--- config.mk ---
export PLATFORM = ihp-sg13g2
export DESIGN_NAME = serial_add_ctrl
export DESIGN_NICKNAME = d
export VERILOG_FILES = /design/src/rtl/serial_add_pkg.sv /design/src/rtl/ha_cell.sv /design/src/rtl/serial_add_ctrl.sv
export SDC_FILE = /design/constraint.sdc
export NUM_CORES = 1
export LEC_CHECK = 0
export BUFFER_PORTS_ARGS = -buffer_cell sg13g2_buf_2
export CAP_MARGIN = 20
export CORE_ASPECT_RATIO = 1.4
export CORE_MARGIN = 25
export CORE_UTILIZATION = 50
export DETAILED_ROUTE_END_ITERATION = 7
export GPL_ROUTABILITY_DRIVEN = 0
export PLACE_DENSITY = 0.78
export SLEW_MARGIN = 5
export SYNTH_ARGS = -nofsm -noshare
export SYNTH_HDL_FRONTEND = slang
export SYNTH_SLANG_ARGS = --single-unit
--- constraint.sdc ---
create_clock -name clk -period 1 [get_ports clk]
set_input_delay 0.15 -clock clk [delete_from_list [all_inputs] [get_ports clk]]
set_output_delay 0.15 -clock clk [all_outputs]
set_load 0.01 [all_outputs]
--- src/rtl/serial_add_pkg.sv ---
// Shared definitions for the bit-serial adder controller.
package serial_add_pkg;

    localparam int DEFAULT_WIDTH = 8;

    typedef enum logic [1:0] {
        ST_IDLE = 2'd0,
        ST_RUN  = 2'd1,
        ST_DONE = 2'd2
    } state_t;

endpackage

--- src/rtl/ha_cell.sv ---
// Half-adder cell; two of these plus an OR form the shared full adder.
module ha_cell (
    input  logic a,
    input  logic b,
    output logic s,
    output logic c
);

    assign s = a ^ b;
    assign c = a & b;

endmodule

--- src/rtl/serial_add_ctrl.sv ---
// Bit-serial adder controller: adds two WIDTH-bit operands LSB first, one bit per clock,
// through a single shared full adder, with a start/busy/done handshake.
module serial_add_ctrl
    import serial_add_pkg::*;
#(
    parameter int WIDTH = DEFAULT_WIDTH
) (
    input  logic             clk,
    input  logic             rst_n,
    input  logic             start,
    input  logic [WIDTH-1:0] op_a,
    input  logic [WIDTH-1:0] op_b,
    input  logic             cin,
    output logic             busy,
    output logic             done,
    output logic [WIDTH-1:0] sum,
    output logic             cout
);

    localparam int CNT_W = $clog2(WIDTH);
    localparam logic [CNT_W-1:0] LAST_BIT = CNT_W'(WIDTH - 1);

    state_t           state_q, state_d;
    logic [WIDTH-1:0] a_q, a_d;
    logic [WIDTH-1:0] b_q, b_d;
    logic [WIDTH-1:0] acc_q, acc_d;
    logic             carry_q, carry_d;
    logic [CNT_W-1:0] cnt_q, cnt_d;
    logic [WIDTH-1:0] sum_q, sum_d;
    logic             cout_q, cout_d;

    logic halfSum, halfCarry, fullCarry2, sBit, cBit;
    logic unusedAccLsb;

    ha_cell u_haOperands (
        .a(a_q[0]),
        .b(b_q[0]),
        .s(halfSum),
        .c(halfCarry)
    );

    ha_cell u_haCarry (
        .a(halfSum),
        .b(carry_q),
        .s(sBit),
        .c(fullCarry2)
    );

    assign cBit = halfCarry | fullCarry2;

    // The accumulator LSB is only ever the initial zero fill being shifted out.
    assign unusedAccLsb = acc_q[0];

    always_comb begin
        state_d = state_q;
        a_d     = a_q;
        b_d     = b_q;
        acc_d   = acc_q;
        carry_d = carry_q;
        cnt_d   = cnt_q;
        sum_d   = sum_q;
        cout_d  = cout_q;
        case (state_q)
            ST_IDLE: begin
                if (start) begin
                    a_d     = op_a;
                    b_d     = op_b;
                    carry_d = cin;
                    cnt_d   = '0;
                    acc_d   = '0;
                    state_d = ST_RUN;
                end
            end
            ST_RUN: begin
                acc_d   = {sBit, acc_q[WIDTH-1:1]};
                a_d     = {1'b0, a_q[WIDTH-1:1]};
                b_d     = {1'b0, b_q[WIDTH-1:1]};
                carry_d = cBit;
                if (cnt_q == LAST_BIT) begin
                    // Result is published only here, so an aborted add never leaks out.
                    sum_d   = {sBit, acc_q[WIDTH-1:1]};
                    cout_d  = cBit;
                    state_d = ST_DONE;
                end else begin
                    cnt_d = cnt_q + CNT_W'(1);
                end
            end
            ST_DONE: begin
                state_d = ST_IDLE;
            end
            default: begin
                state_d = ST_IDLE;
            end
        endcase
    end

    always_ff @(posedge clk) begin
        if (!rst_n) begin
            state_q <= ST_IDLE;
            a_q     <= '0;
            b_q     <= '0;
            acc_q   <= '0;
            carry_q <= 1'b0;
            cnt_q   <= '0;
            sum_q   <= '0;
            cout_q  <= 1'b0;
        end else begin
            state_q <= state_d;
            a_q     <= a_d;
            b_q     <= b_d;
            acc_q   <= acc_d;
            carry_q <= carry_d;
            cnt_q   <= cnt_d;
            sum_q   <= sum_d;
            cout_q  <= cout_d;
        end
    end

    assign busy = (state_q == ST_RUN);
    assign done = (state_q == ST_DONE);
    assign sum  = sum_q;
    assign cout = cout_q;

endmodule

-- Word-level counts from Yosys, hierarchy flattened
Index checks and enable logic that the tools add are counted.
W data, S select, Z words.
- flip-flop bits (word level): 39
- bits in latches: 0
- bits in writable memories: 0
- memory bits (read-only): 0
- input bits: 20
- logic and storage cells: 40
- memories kept: 0
- add/sub/neg operators: 1
- multiply operators: 0
- div/mod/pow operators: 0
- magnitude comparators: 0
- equal/unequal tests: 6
- shift operators: 0
- multiplexer cells: 14
- bitwise gates (word level): 5
- reduce and logical (&&, ||, !) cells: 6
- operators by type and width (operator ; count):
    $pmux W8 S2 ; 3
    $mux W8 ; 3
    $mux W3 ; 2
    $pmux W3 S2 ; 1
    $reduce_and A2 Y1 ; 3
    $mux W2 ; 2
    $ne A2 B2 Y1 const B ; 2
    $pmux W2 S2 ; 1
    $add A3 B1 Y3 const B ; 1
    $eq A3 B3 Y1 const B ; 1
    $reduce_and A3 Y1 ; 1
    $and A1 B1 Y1 ; 2
    $eq A2 B1 Y1 const B ; 1
    $eq A2 B2 Y1 const B ; 1
    $logic_not A2 Y1 ; 1
    $ne A2 B1 Y1 const B ; 1
    $pmux W1 S2 ; 1
    $reduce_bool A2 Y1 ; 1
    $xor A1 B1 Y1 ; 2
    $mux W1 ; 1
    $or A1 B1 Y1 ; 1

-- Depth between registers and ports, before layout
Gate-level depths: netlist (run 1).
- word-level depth: 4
- mapped depth: 7
- gate-level depth less buffers: 4

-- Cells and area by module
From an unflattened synthesis (run 1), not the netlist that was laid out.
- cell total of the unflattened synthesis: 187
- area, all modules: 3251.0 sq um
- by module, submodules not included (module ; instances ; cells an instance ; area an instance (sq um) ; seq. area each (sq um)):
    serial_add_ctrl ; 1 ; 183 ; 3203.9 ; 1861.6
    ha_cell ; 2 ; 2 ; 23.6 ; 0.0

-- Worst setup path after synthesis (run 1)
No wires, ideal clock.
- kind: register to register
- start point: register state_q[0]
- end point: register sum_q[3], in the netlist sum[3]
- data arrival time: 862 ps
- required time: 883 ps
- path slack: 21 ps
- cell stages (with the launch flop): 8
- buffers on the path: 3
- clock period less this slack: 979 ps
- path through: dfrbpq_1 -> buf_8 -> nor2b_2 -> nand4_1 -> buf_2 -> buf_8 -> mux2_1 -> and2_1
- longest elaborated chain between the ends: 2
- RTL lines (what ; line ; text):
    start: declaration ; serial_add_ctrl.sv:23 ; state_t state_q, state_d;
    start signal: assignment ; serial_add_ctrl.sv:108 ; state_q <= state_d;
    $eq A2 B1 Y1 ; serial_add_ctrl.sv:63 ; case (state_q)
    $reduce_and A2 Y1 (no line) ; -- ;
    end signal: assignment ; serial_add_ctrl.sv:114 ; sum_q <= sum_d;
    end: declaration ; serial_add_ctrl.sv:29 ; logic [WIDTH-1:0] sum_q, sum_d;
Every way passes these cells.
A chain may end at the register's enable or synchronous reset.

-- Worst setup path after layout (run 1)
- start point: register state_q[0]
- end point: output busy
- longest elaborated chain between the ends: 1
- RTL lines (what ; line ; text):
    $eq A2 B1 Y1 ; serial_add_ctrl.sv:119 ; assign busy = (state_q == ST_RUN);
    end: declaration ; serial_add_ctrl.sv:14 ; output logic busy,
Every way passes these cells.

==> results of run 1 <==
[flip-flops by register name, summed over array words and instances (netlist names)]
register / cells
a_q: 8
b_q: 8
sum: 8
acc_q: 7
cnt_q: 3
state_q: 2
carry_q: 1
cout: 1
[routing by layer]
layer	vias to the layer above	global-route usage [%]	share of wire [%]
Metal1	813	-	-
Metal2	605	13.8	62
Metal3	23	6.67	37
Metal4	0	0	1.2
Metal5	-	0	0
[stage by stage]
| step | hold slack, ps | power (µW) | area, µm² | setup WS [ps] |
|---|---|---|---|---|
| finish | 111 | 3080 | 4210 | 10.7 |
| global route | 95.5 | 3210 | 4210 | -57.9 |
| CTS | 95.2 | 3090 | 4130 | -20.6 |
| detailed placement | 293 | 2410 | 3920 | -21.5 |
| global placement | 288 | 2400 | 3920 | 12.5 |
| floorplan | 264 | 2340 | 3610 | 20.7 |
[kinds of logic (layout without fill, tap and decap cells)]
kind of cell,after synthesis,after routing,synth area share [%]
AND/OR/NAND/NOR,82,82,19.6
flip-flops,38,38,55.8
AO/OA/AOI/OAI,32,32,9.55
buffers and inverters,23,74,5.77
multiplexers,15,15,8.16
XOR/XNOR,2,2,0.870
other,1,38,0.218
[critical path: cells and delay by family (launching register included)]
family,cells,cell delay (ps)
AND/OR/NAND/NOR,1,120
buffers and inverters,4,300
flip-flops,1,190
[repair_timing]
item                       CTS  global route
pin swaps                    1             0
resized for setup           10            11
setup buffers                2             1
setup endpoints to repair    9            27
[report_power, final]
group          switching (µW)  internal (µW)
Sequential               27.9           2130
Clock                     327            335
Combinational             135            126
[worst max path at each step]
stage,cells past startpoint,endpoint,startpoint,slack [ps]
5_1_grt,5,sum[5]$_SDFFE_PN0P_,state_q[0]$_SDFFE_PN0P_,-60
6_report,5,busy,state_q[0]$_SDFFE_PN0P_,10
3_5_place_dp,5,sum[5]$_SDFFE_PN0P_,state_q[0]$_SDFFE_PN0P_,-20
4_1_cts,5,sum[5]$_SDFFE_PN0P_,state_q[0]$_SDFFE_PN0P_,-20
2_1_floorplan,7,sum[3]$_SDFFE_PN0P_,state_q[0]$_SDFFE_PN0P_,20
3_3_place_gp,5,sum[1]$_SDFFE_PN0P_,state_q[0]$_SDFFE_PN0P_,10
[layout make-up]
type | count | area, µm²
fillers | 328 | 2240
flip-flops and latches | 38 | 1870
multi-input cells | 131 | 1290
repair buffers | 54 | 584
tie cells | 38 | 276
clock buffers | 9 | 131
inverters | 9 | 49.0
clock inverters | 2 | 10.9
[cells in the final DEF (no fill, tap or decap), drive strengths merged, types with 3 or more instances in the layout]
cell / netlist / layout
a21oi: 6 / 6
a22oi: 16 / 16
and2: 9 / 9
buf: 14 / 63
dfrbpq: 38 / 38
inv: 9 / 11
mux2: 15 / 15
nand2: 3 / 3
nor2: 51 / 51
nor2b: 5 / 5
nor3: 10 / 10
o21ai: 10 / 10
tiehi: 1 / 38
==> flow_summary.toml, run 1 <==
[setup_path]
end_kind = "output port"
reg2reg_from = "state_q[0]$_SDFFE_PN0P_"
r2r_slack_ps = 20
cp-start-kind = "flop"
r2r_cells = 5
crit_chain = "nor2b_2, buf_2, buf_8, buf_16, buf_8"
crit_path_frequent_cell = "buf_8"
rr_endpoint = "sum[6]$_SDFFE_PN0P_"
worstPathMaxFanout = 6
slowest_stage = "dfrbpq_2"
worstSetupPathType = "flop to output port"
worstPathRequired_ps = 850
max_stage_delay_ps = 190
crit_arrival_ps = 840

[grt]
grt_pass1_wl_mm = 9.14
antenna_found_initial = 0
track_usage_pct = 4.92
grt_max_degree = 9
grt_pass1_vias = 1497
overflow = 0

[clocking]
clkLatencyLatePin_ps = 220
clkSinkCount = 38
clock_tree.buffer_depth = 2
clockRootBuffer = "buf_4"
htreeDepth = 3
cts_made_buffers = 9
tritoncts = "done"
ctsHoldBuffers = 0
clk_pin_slew_ps = 40

[synthesis]
synth_area_leaders = "dfrbpq_1, nor2_1, mux2_1"
yosys_register_bits = 38
ys_seq_area_share_pct = 55.8
ys_types = 21
synth.most_common_cell = "nor2_1"
syn_inst = 193
synth_flop_cell = "dfrbpq_1"
syn_area_per_cell_um2 = 17.3
yosys.area.top_type_share_pct = 55.8
synth_top_area_cell = "dfrbpq_1"
yosys_warnings = 1
yosys-top-cells-count = "nor2_1, dfrbpq_1, a22oi_1"
syn-cell-area_um2 = 3340

[routing]
avgViaCountPerCell = 5.13
drt_pass1_iterations = 4
wl_metal3_mm = 2.15
routedWlPerCell_um = 20.7
metal4_length_um = 72
route.detailed.drc = 0
num_vias = 1441
wl_metal2_mm = 3.58
drtIter0Drc = 99
routed_wl_mm = 5.81
ant_nets = 0

[floorplanning]
initial_core_util_pct = 51.8
io-pin-count = 31
core_area_um2 = 6440
dieWidth_um = 119
die_area_um2 = 17500
num_rows = 25
taps = 0
die_h_um = 147

[timing]
slew_headroom_pct = 91.0
fin_crit_sh_pct = 98.9
fmaxAchievable_mhz = 1010
rsz0062_at_grt = "yes"
setup_viol_count_final = 0
drv_fanout = 0
hold_viol_final = 0
drv_slew = 0
fin_tns_setup_ps = 0
skew_ps = 4.52
worst_slew_pin_slew_ps = 226
timing.final.crit_period_ps = 989

[place]
dpl.cell_count = 268
hpwlAfterDp_mm = 4.57
port_buffers = 30

[pwr]
p_leak_uw = 0.162
p_per_area_nw_per_um2 = 733
vdd_ir_drop_max_uv = 3940

[job]
cap_violations = 0

[worst_hold_path]
whs_path_depth = 3
hp-class = "primary input to flop"
worstHoldEndpoint = "b_q[7]$_SDFFE_PN0P_"
min-delay-start = "op_b[7]"

[finish]
utilization_pct = 65.3
nets = 301
layout-drive-gt1-share_pct = 20.3
syn_to_final_growth_pct = 26.0
diodes = 0
final_cells = 281

[outcome]
status = "complete, no violations"
(Power assumes the default switching activity.)
==> run 2, diff against run 1 <==
--- a/config.mk
+++ b/config.mk
@@ -5,6 +5,7 @@
 export SDC_FILE = /design/constraint.sdc
 export NUM_CORES = 1
 export LEC_CHECK = 0
+export ABC_AREA = 1
 export BUFFER_PORTS_ARGS = -buffer_cell sg13g2_buf_2
 export CAP_MARGIN = 20
 export CORE_ASPECT_RATIO = 1.4
@@ -12,6 +13,7 @@
 export CORE_UTILIZATION = 50
 export DETAILED_ROUTE_END_ITERATION = 7
 export GPL_ROUTABILITY_DRIVEN = 0
+export MAX_ROUTING_LAYER = Metal4
 export PLACE_DENSITY = 0.78
 export SLEW_MARGIN = 5
 export SYNTH_ARGS = -nofsm -noshare
==> run 2 against run 1 <==
  * Non-clock buffer count decreased by 3
  * Synthesized cell count increased by 6.2%
  * Final cell count is 4.3% higher
  * Worst setup slack improved by 78 ps
  * Worst hold slack better by 23 ps
  * Core utilization is 1.8 points lower
  * Sequential power about the same
  * Combinational power decreased by 14%
  * Clock power increased by 2%
  * Highest routed layer unchanged
  * Critical path type is now flop to flop
  * Critical path depth rose by 3
  * Wire length is 4.6% higher
==> flow_summary.toml, run 2 <==
[synthesis]
syn_inst = 205
synth_area_leaders = "dfrbpq_1, nand2_1, nor2_1"
synth_top_area_cell = "dfrbpq_1"
ys_types = 22
yosys_register_bits = 38
synth_flop_cell = "dfrbpq_1"
synth-xor-area-share_pct = 0.436
synth.area.mux_share_pct = 0
syn_area_per_cell_um2 = 16.2
yosys_warnings = 1
syn-cell-area_um2 = 3330
synth.most_common_cell = "nand2_1"
synth_comb_area_leader = "simple AND/OR/NAND/NOR gates"
synth_compound_area_share_pct = 12.7
synthSimpleGateAreaFrac_pct = 25.4
ys_seq_area_share_pct = 56.0
yosys.area.top_type_share_pct = 56.0
yosys-top-cells-count = "nand2_1, dfrbpq_1, nor2_1"

[routing]
route.detailed.drc = 0
wl_metal3_mm = 2.33
routedWlPerCell_um = 20.7
metal4_length_um = 155
drt_pass1_iterations = 4
ant_nets = 0
routed_wl_mm = 6.07
drtIter0Drc = 110
avgViaCountPerCell = 5.25
num_vias = 1539
wl_metal2_mm = 3.59

[timing]
rsz0062_at_grt = "no"
timing.final.crit_period_ps = 911
fin_ws_ps = 88.7
fmaxAchievable_mhz = 1100
fin_crit_sh_pct = 91.1
hold_viol_final = 0
setup_viol_count_final = 0
slew_headroom_pct = 90.2
worst_slew_pin_slew_ps = 245
fin_tns_setup_ps = 0
drv_fanout = 0
drv_slew = 0
skew_ps = 4.33

[grt]
track_usage_pct = 7.14
grt_pass1_wl_mm = 9.70
grt_max_degree = 9
grt_pass1_vias = 1526
antenna_found_initial = 0
overflow = 0

[worst_hold_path]
hp-class = "primary input to flop"

[finish]
nets = 313
final_cell_mix = "nand2_1, tiehi, dfrbpq_1, buf_2, nor2_1"
layout-drive-gt1-share_pct = 21.5
diodes = 0
layout_commonest_cell = "nand2_1"
syn_to_final_growth_pct = 23.0
utilization_pct = 63.5

[outcome]
status = "complete, no violations"

[clocking]
clock_tree.buffer_depth = 2
clkLatencyLatePin_ps = 220
htreeDepth = 3
clockRootBuffer = "buf_4"
clkSinkCount = 38
cts_made_buffers = 9
clk_pin_slew_ps = 40
ctsHoldBuffers = 0
tritoncts = "done"

[setup_path]
worstSetupPathType = "flop to flop"
cp-start-kind = "flop"
worstPathRequired_ps = 1110
crit_arrival_ps = 1020
end_kind = "flop"
worstPathMaxFanout = 5

[floorplanning]
dieWidth_um = 119
die_h_um = 147
num_rows = 25
die_area_um2 = 17400
taps = 0
initial_core_util_pct = 51.6
io-pin-count = 31
core_area_um2 = 6440

[pwr]
p_leak_uw = 0.164
p_per_area_nw_per_um2 = 745
vdd_ir_drop_max_uv = 6530

[place]
post-place-ws_ps = 72.5
hpwlAfterDp_mm = 4.70
port_buffers = 30

[job]
cap_violations = 0
[run 2: changes by cell type in the layout (fill, tap and decap cells not counted), moves of 7 or more]
cell     delta
nand2_1    +37
nor2b_1     +7
and2_1      -8
nor3_1      -8
a22oi_1     -8
mux2_1     -15
nor2_1     -16
a21oi_1    +20
nor3_2      +7
[run 2: final cells by class]
class | instances | area, µm²
Clock inverter | 2 | 10.9
Sequential cell | 38 | 1870
Clock buffer | 9 | 131
Tie cell | 38 | 276
Fill cell | 349 | 2350
Timing Repair Buffer | 51 | 475
Inverter | 8 | 52.6
Multi-Input combinational cell | 147 | 1280
[run 2: cells by family (layout without fill, tap and decap cells)]
family / count (synthesis) / in the layout
buffers and inverters: 19 / 70
AOI/OAI and AO/OA: 45 / 45
xor gates and xnor gates: 1 / 1
DFF: 38 / 38
and+or+nand+nor: 101 / 101
other: 1 / 38
[run 2: path summary, 6_finish.rpt]
| path | slack [ps] | startpoint | cells past startpoint | to |
|---|---|---|---|---|
| worst min register to register | 300 | b_q[6]$_SDFFE_PN0P_ | 2 | b_q[5]$_SDFFE_PN0P_ |
| worst max register to register | 90 | state_q[1]$_SDFFE_PN0P_ | 8 | sum[6]$_SDFFE_PN0P_ |
| worst min-delay path | 130 | op_a[7] | 3 | a_q[7]$_SDFFE_PN0P_ |
| worst max-delay path | 90 | state_q[1]$_SDFFE_PN0P_ | 8 | sum[6]$_SDFFE_PN0P_ |
[run 2: critical path, cell delays in order (launching register included)]
cell	delay, ps
dfrbpq_2	190
inv_4	40
nand2_2	70
buf_4	100
nor2_2	80
inv_2	70
buf_2	100
nor2_1	90
nor3_2	50
[run 2: metal layers]
metal	up-vias	track usage (%)	share of wire, %
Metal1	842	-	-
Metal2	666	14.5	59
Metal3	31	6.98	38
Metal4	0	0.0268	2.6
Metal5	-	-	0
[run 2: timing repair]
action / in CTS / in global routing
endpoints found under the setup margin: 1 / 24
pin swaps: 1 / 0
resized for setup: 2 / 8
setup buffers: 3 / 0
[run 2: report_power, final]
part / internal [µW] / switching [µW]
combinational: 92.9 / 131
clock: 336 / 343
sequential: 2120 / 22.7
[run 2: through the flow]
step                total power (µW)  std cells  cell area, µm²  hold slack (ps)
global route                    3160        293            4090              115
finish                          3050        293            4090              135
CTS                             3060        295            4080              124
global placement                2370        281            3920              278
floorplan                       2300        242            3590              237
detailed placement              2380        281            3920              290
==> run 3, diff against run 2 <==
--- a/config.mk
+++ b/config.mk
@@ -10,11 +10,11 @@
 export CAP_MARGIN = 20
 export CORE_ASPECT_RATIO = 1.4
 export CORE_MARGIN = 25
-export CORE_UTILIZATION = 50
+export CORE_UTILIZATION = 56
 export DETAILED_ROUTE_END_ITERATION = 7
 export GPL_ROUTABILITY_DRIVEN = 0
 export MAX_ROUTING_LAYER = Metal4
-export PLACE_DENSITY = 0.78
+export PLACE_DENSITY = 0.83
 export SLEW_MARGIN = 5
 export SYNTH_ARGS = -nofsm -noshare
 export SYNTH_HDL_FRONTEND = slang
==> constraint.sdc (replaced) <==
create_clock -name clk -period 0.9 [get_ports clk]
set_input_delay 0.135 -clock clk [delete_from_list [all_inputs] [get_ports clk]]
set_output_delay 0.135 -clock clk [all_outputs]
set_load 0.01 [all_outputs]
==> run 3 against run 2 <==
  * The flow now finishes with violations (setup timing)
  * Sequential cell count did not move
  * Global-route usage rose by 0.57 points
  * Sequential share of layout area shrank 4.2 points
  * Largest cell class unchanged
  * Highest routed layer unchanged
==> flow_summary.toml, run 3 (same netlist as run 2, synthesis figures left out) <==
[grt]
grt_pass1_vias = 1565
track_usage_pct = 7.72
grt_use_metal3_pct = 7.49
grt_pass1_wl_mm = 9.48
overflow = 0
grtUsagemetal2_pct = 15.5
grt.metal4_usage_pct = 0.203
grt_max_degree = 9
grt-busiest-layer = "Metal2"
antenna_found_initial = 0

[timing]
fin_ws_ps = -30.9
drv_slew = 0
setup_viol_count_final = 8
skew_ps = 5.19
rsz0062_at_grt = "yes"
fin_tns_setup_ps = -125
worst_slew_pin_slew_ps = 167
slew_headroom_pct = 93.3
timing.final.crit_period_ps = 931
fin_crit_sh_pct = 103
hold_viol_final = 0
drv_fanout = 0
fmaxAchievable_mhz = 1070

[routing]
routedWlPerCell_um = 21.9
drtIter0Drc = 104
drt_pass1_iterations = 4
num_vias = 1704
ant_nets = 0
avgViaCountPerCell = 5.41
routed_wl_mm = 6.90
route.detailed.drc = 0

[setup_path]
cp-start-kind = "flop"
worstPathRequired_ps = 1000
r2r_cells = 8
crit_arrival_ps = 1030
end_kind = "flop"
worstPathMaxFanout = 7
worstSetupPathType = "flop to flop"

[clocking]
htreeDepth = 3
ctsHoldBuffers = 0
cts_made_buffers = 9
clkLatencyLatePin_ps = 220
clockRootBuffer = "buf_4"
clock_tree.buffer_depth = 2
tritoncts = "done"
clkSinkCount = 38
clk_pin_slew_ps = 40

[floorplanning]
taps = 0
core_area_um2 = 5590
initial_core_util_pct = 59.5
die_h_um = 141
io-pin-count = 31
dieWidth_um = 115
num_rows = 23
die_area_um2 = 16300

[finish]
final_cell_mix = "tiehi, buf_2, nand2_1"
diodes = 0
layout_commonest_cell = "tiehi"
layout-drive-gt1-share_pct = 31.1
syn_to_final_growth_pct = 35.8
nets = 335

[job]
cap_violations = 0

[pwr]
p_per_area_nw_per_um2 = 767
power_uw = 3460
p_leak_uw = 0.0990
vdd_ir_drop_max_uv = 8060

[worst_hold_path]
hp-class = "primary input to flop"
whs_path_depth = 3

[place]
port_buffers = 30
hpwlAfterDp_mm = 4.69

[outcome]
status = "finished with violations"
violations = "setup timing"
[run 3: repair_timing]
| item | in CTS | in global routing |
|---|---|---|
| setup endpoints to repair | 4 | 31 |
| resized for setup | 13 | 37 |
| setup buffers | 3 | 16 |
| gates cloned | 0 | 0 |
| pin swaps | 1 | 11 |
[run 3: layout make-up]
cell class | instances | area, µm²
flip-flops and latches | 38 | 1870
multi-input cells | 147 | 1350
fillers | 226 | 1070
repair buffers | 73 | 813
tie cells | 38 | 276
clock buffers | 9 | 131
inverters | 8 | 63.5
clock inverters | 2 | 10.9
[run 3: power by group]
| part | internal, µW | switching, µW |
|---|---|---|
| combinational | 161 | 177 |
| sequential | 2360 | 25.9 |
| clock | 373 | 367 |
| total | 2890 | 570 |
[run 3: metrics by stage]
| step | hold WS, ps | cell area, µm² | instances | util [%] | setup WS (ps) |
|---|---|---|---|---|---|
| 3_5_place_dp | 282 | 3950 | 286 | 70.6 | 25.1 |
| 5_1_grt | 99.5 | 4520 | 315 | 80.8 | -83.8 |
| 3_3_place_gp | 280 | 3950 | 286 | 70.6 | 52.0 |
| 6_report | 113 | 4520 | 315 | 80.8 | -30.9 |
| 2_1_floorplan | 222 | 3590 | 242 | - | 127 |
| 4_1_cts | 91.5 | 4180 | 300 | 74.7 | -11.7 |
[run 3: path summary, 6_finish.rpt]
path / from / to / slack, ps
worst max register to register: state_q[1]$_SDFFE_PN0P_ / sum[3]$_SDFFE_PN0P_ / -30
worst min register to register: b_q[6]$_SDFFE_PN0P_ / b_q[5]$_SDFFE_PN0P_ / 290
worst min-delay path: rst_n / b_q[2]$_SDFFE_PN0P_ / 110
worst max-delay path: state_q[1]$_SDFFE_PN0P_ / sum[3]$_SDFFE_PN0P_ / -30
[run 3: per-layer routing]
metal | part of all wire, % | wire [µm] | vias up
Metal3 | 36 | 2460 | 88
Metal4 | 8.6 | 592 | 0
Metal2 | 56 | 3840 | 732
Metal5 | 0 | 0 | -
Metal1 | - | - | 884
[run 3: worst max-delay path, stage by stage (launching register included)]
cell and delay (ps):
dfrbpq_2 190, inv_4 40, nand2_2 70, buf_2 100
nor2_2 120, inv_2 60, buf_4 90, nor2_1 90
nor3_2 50
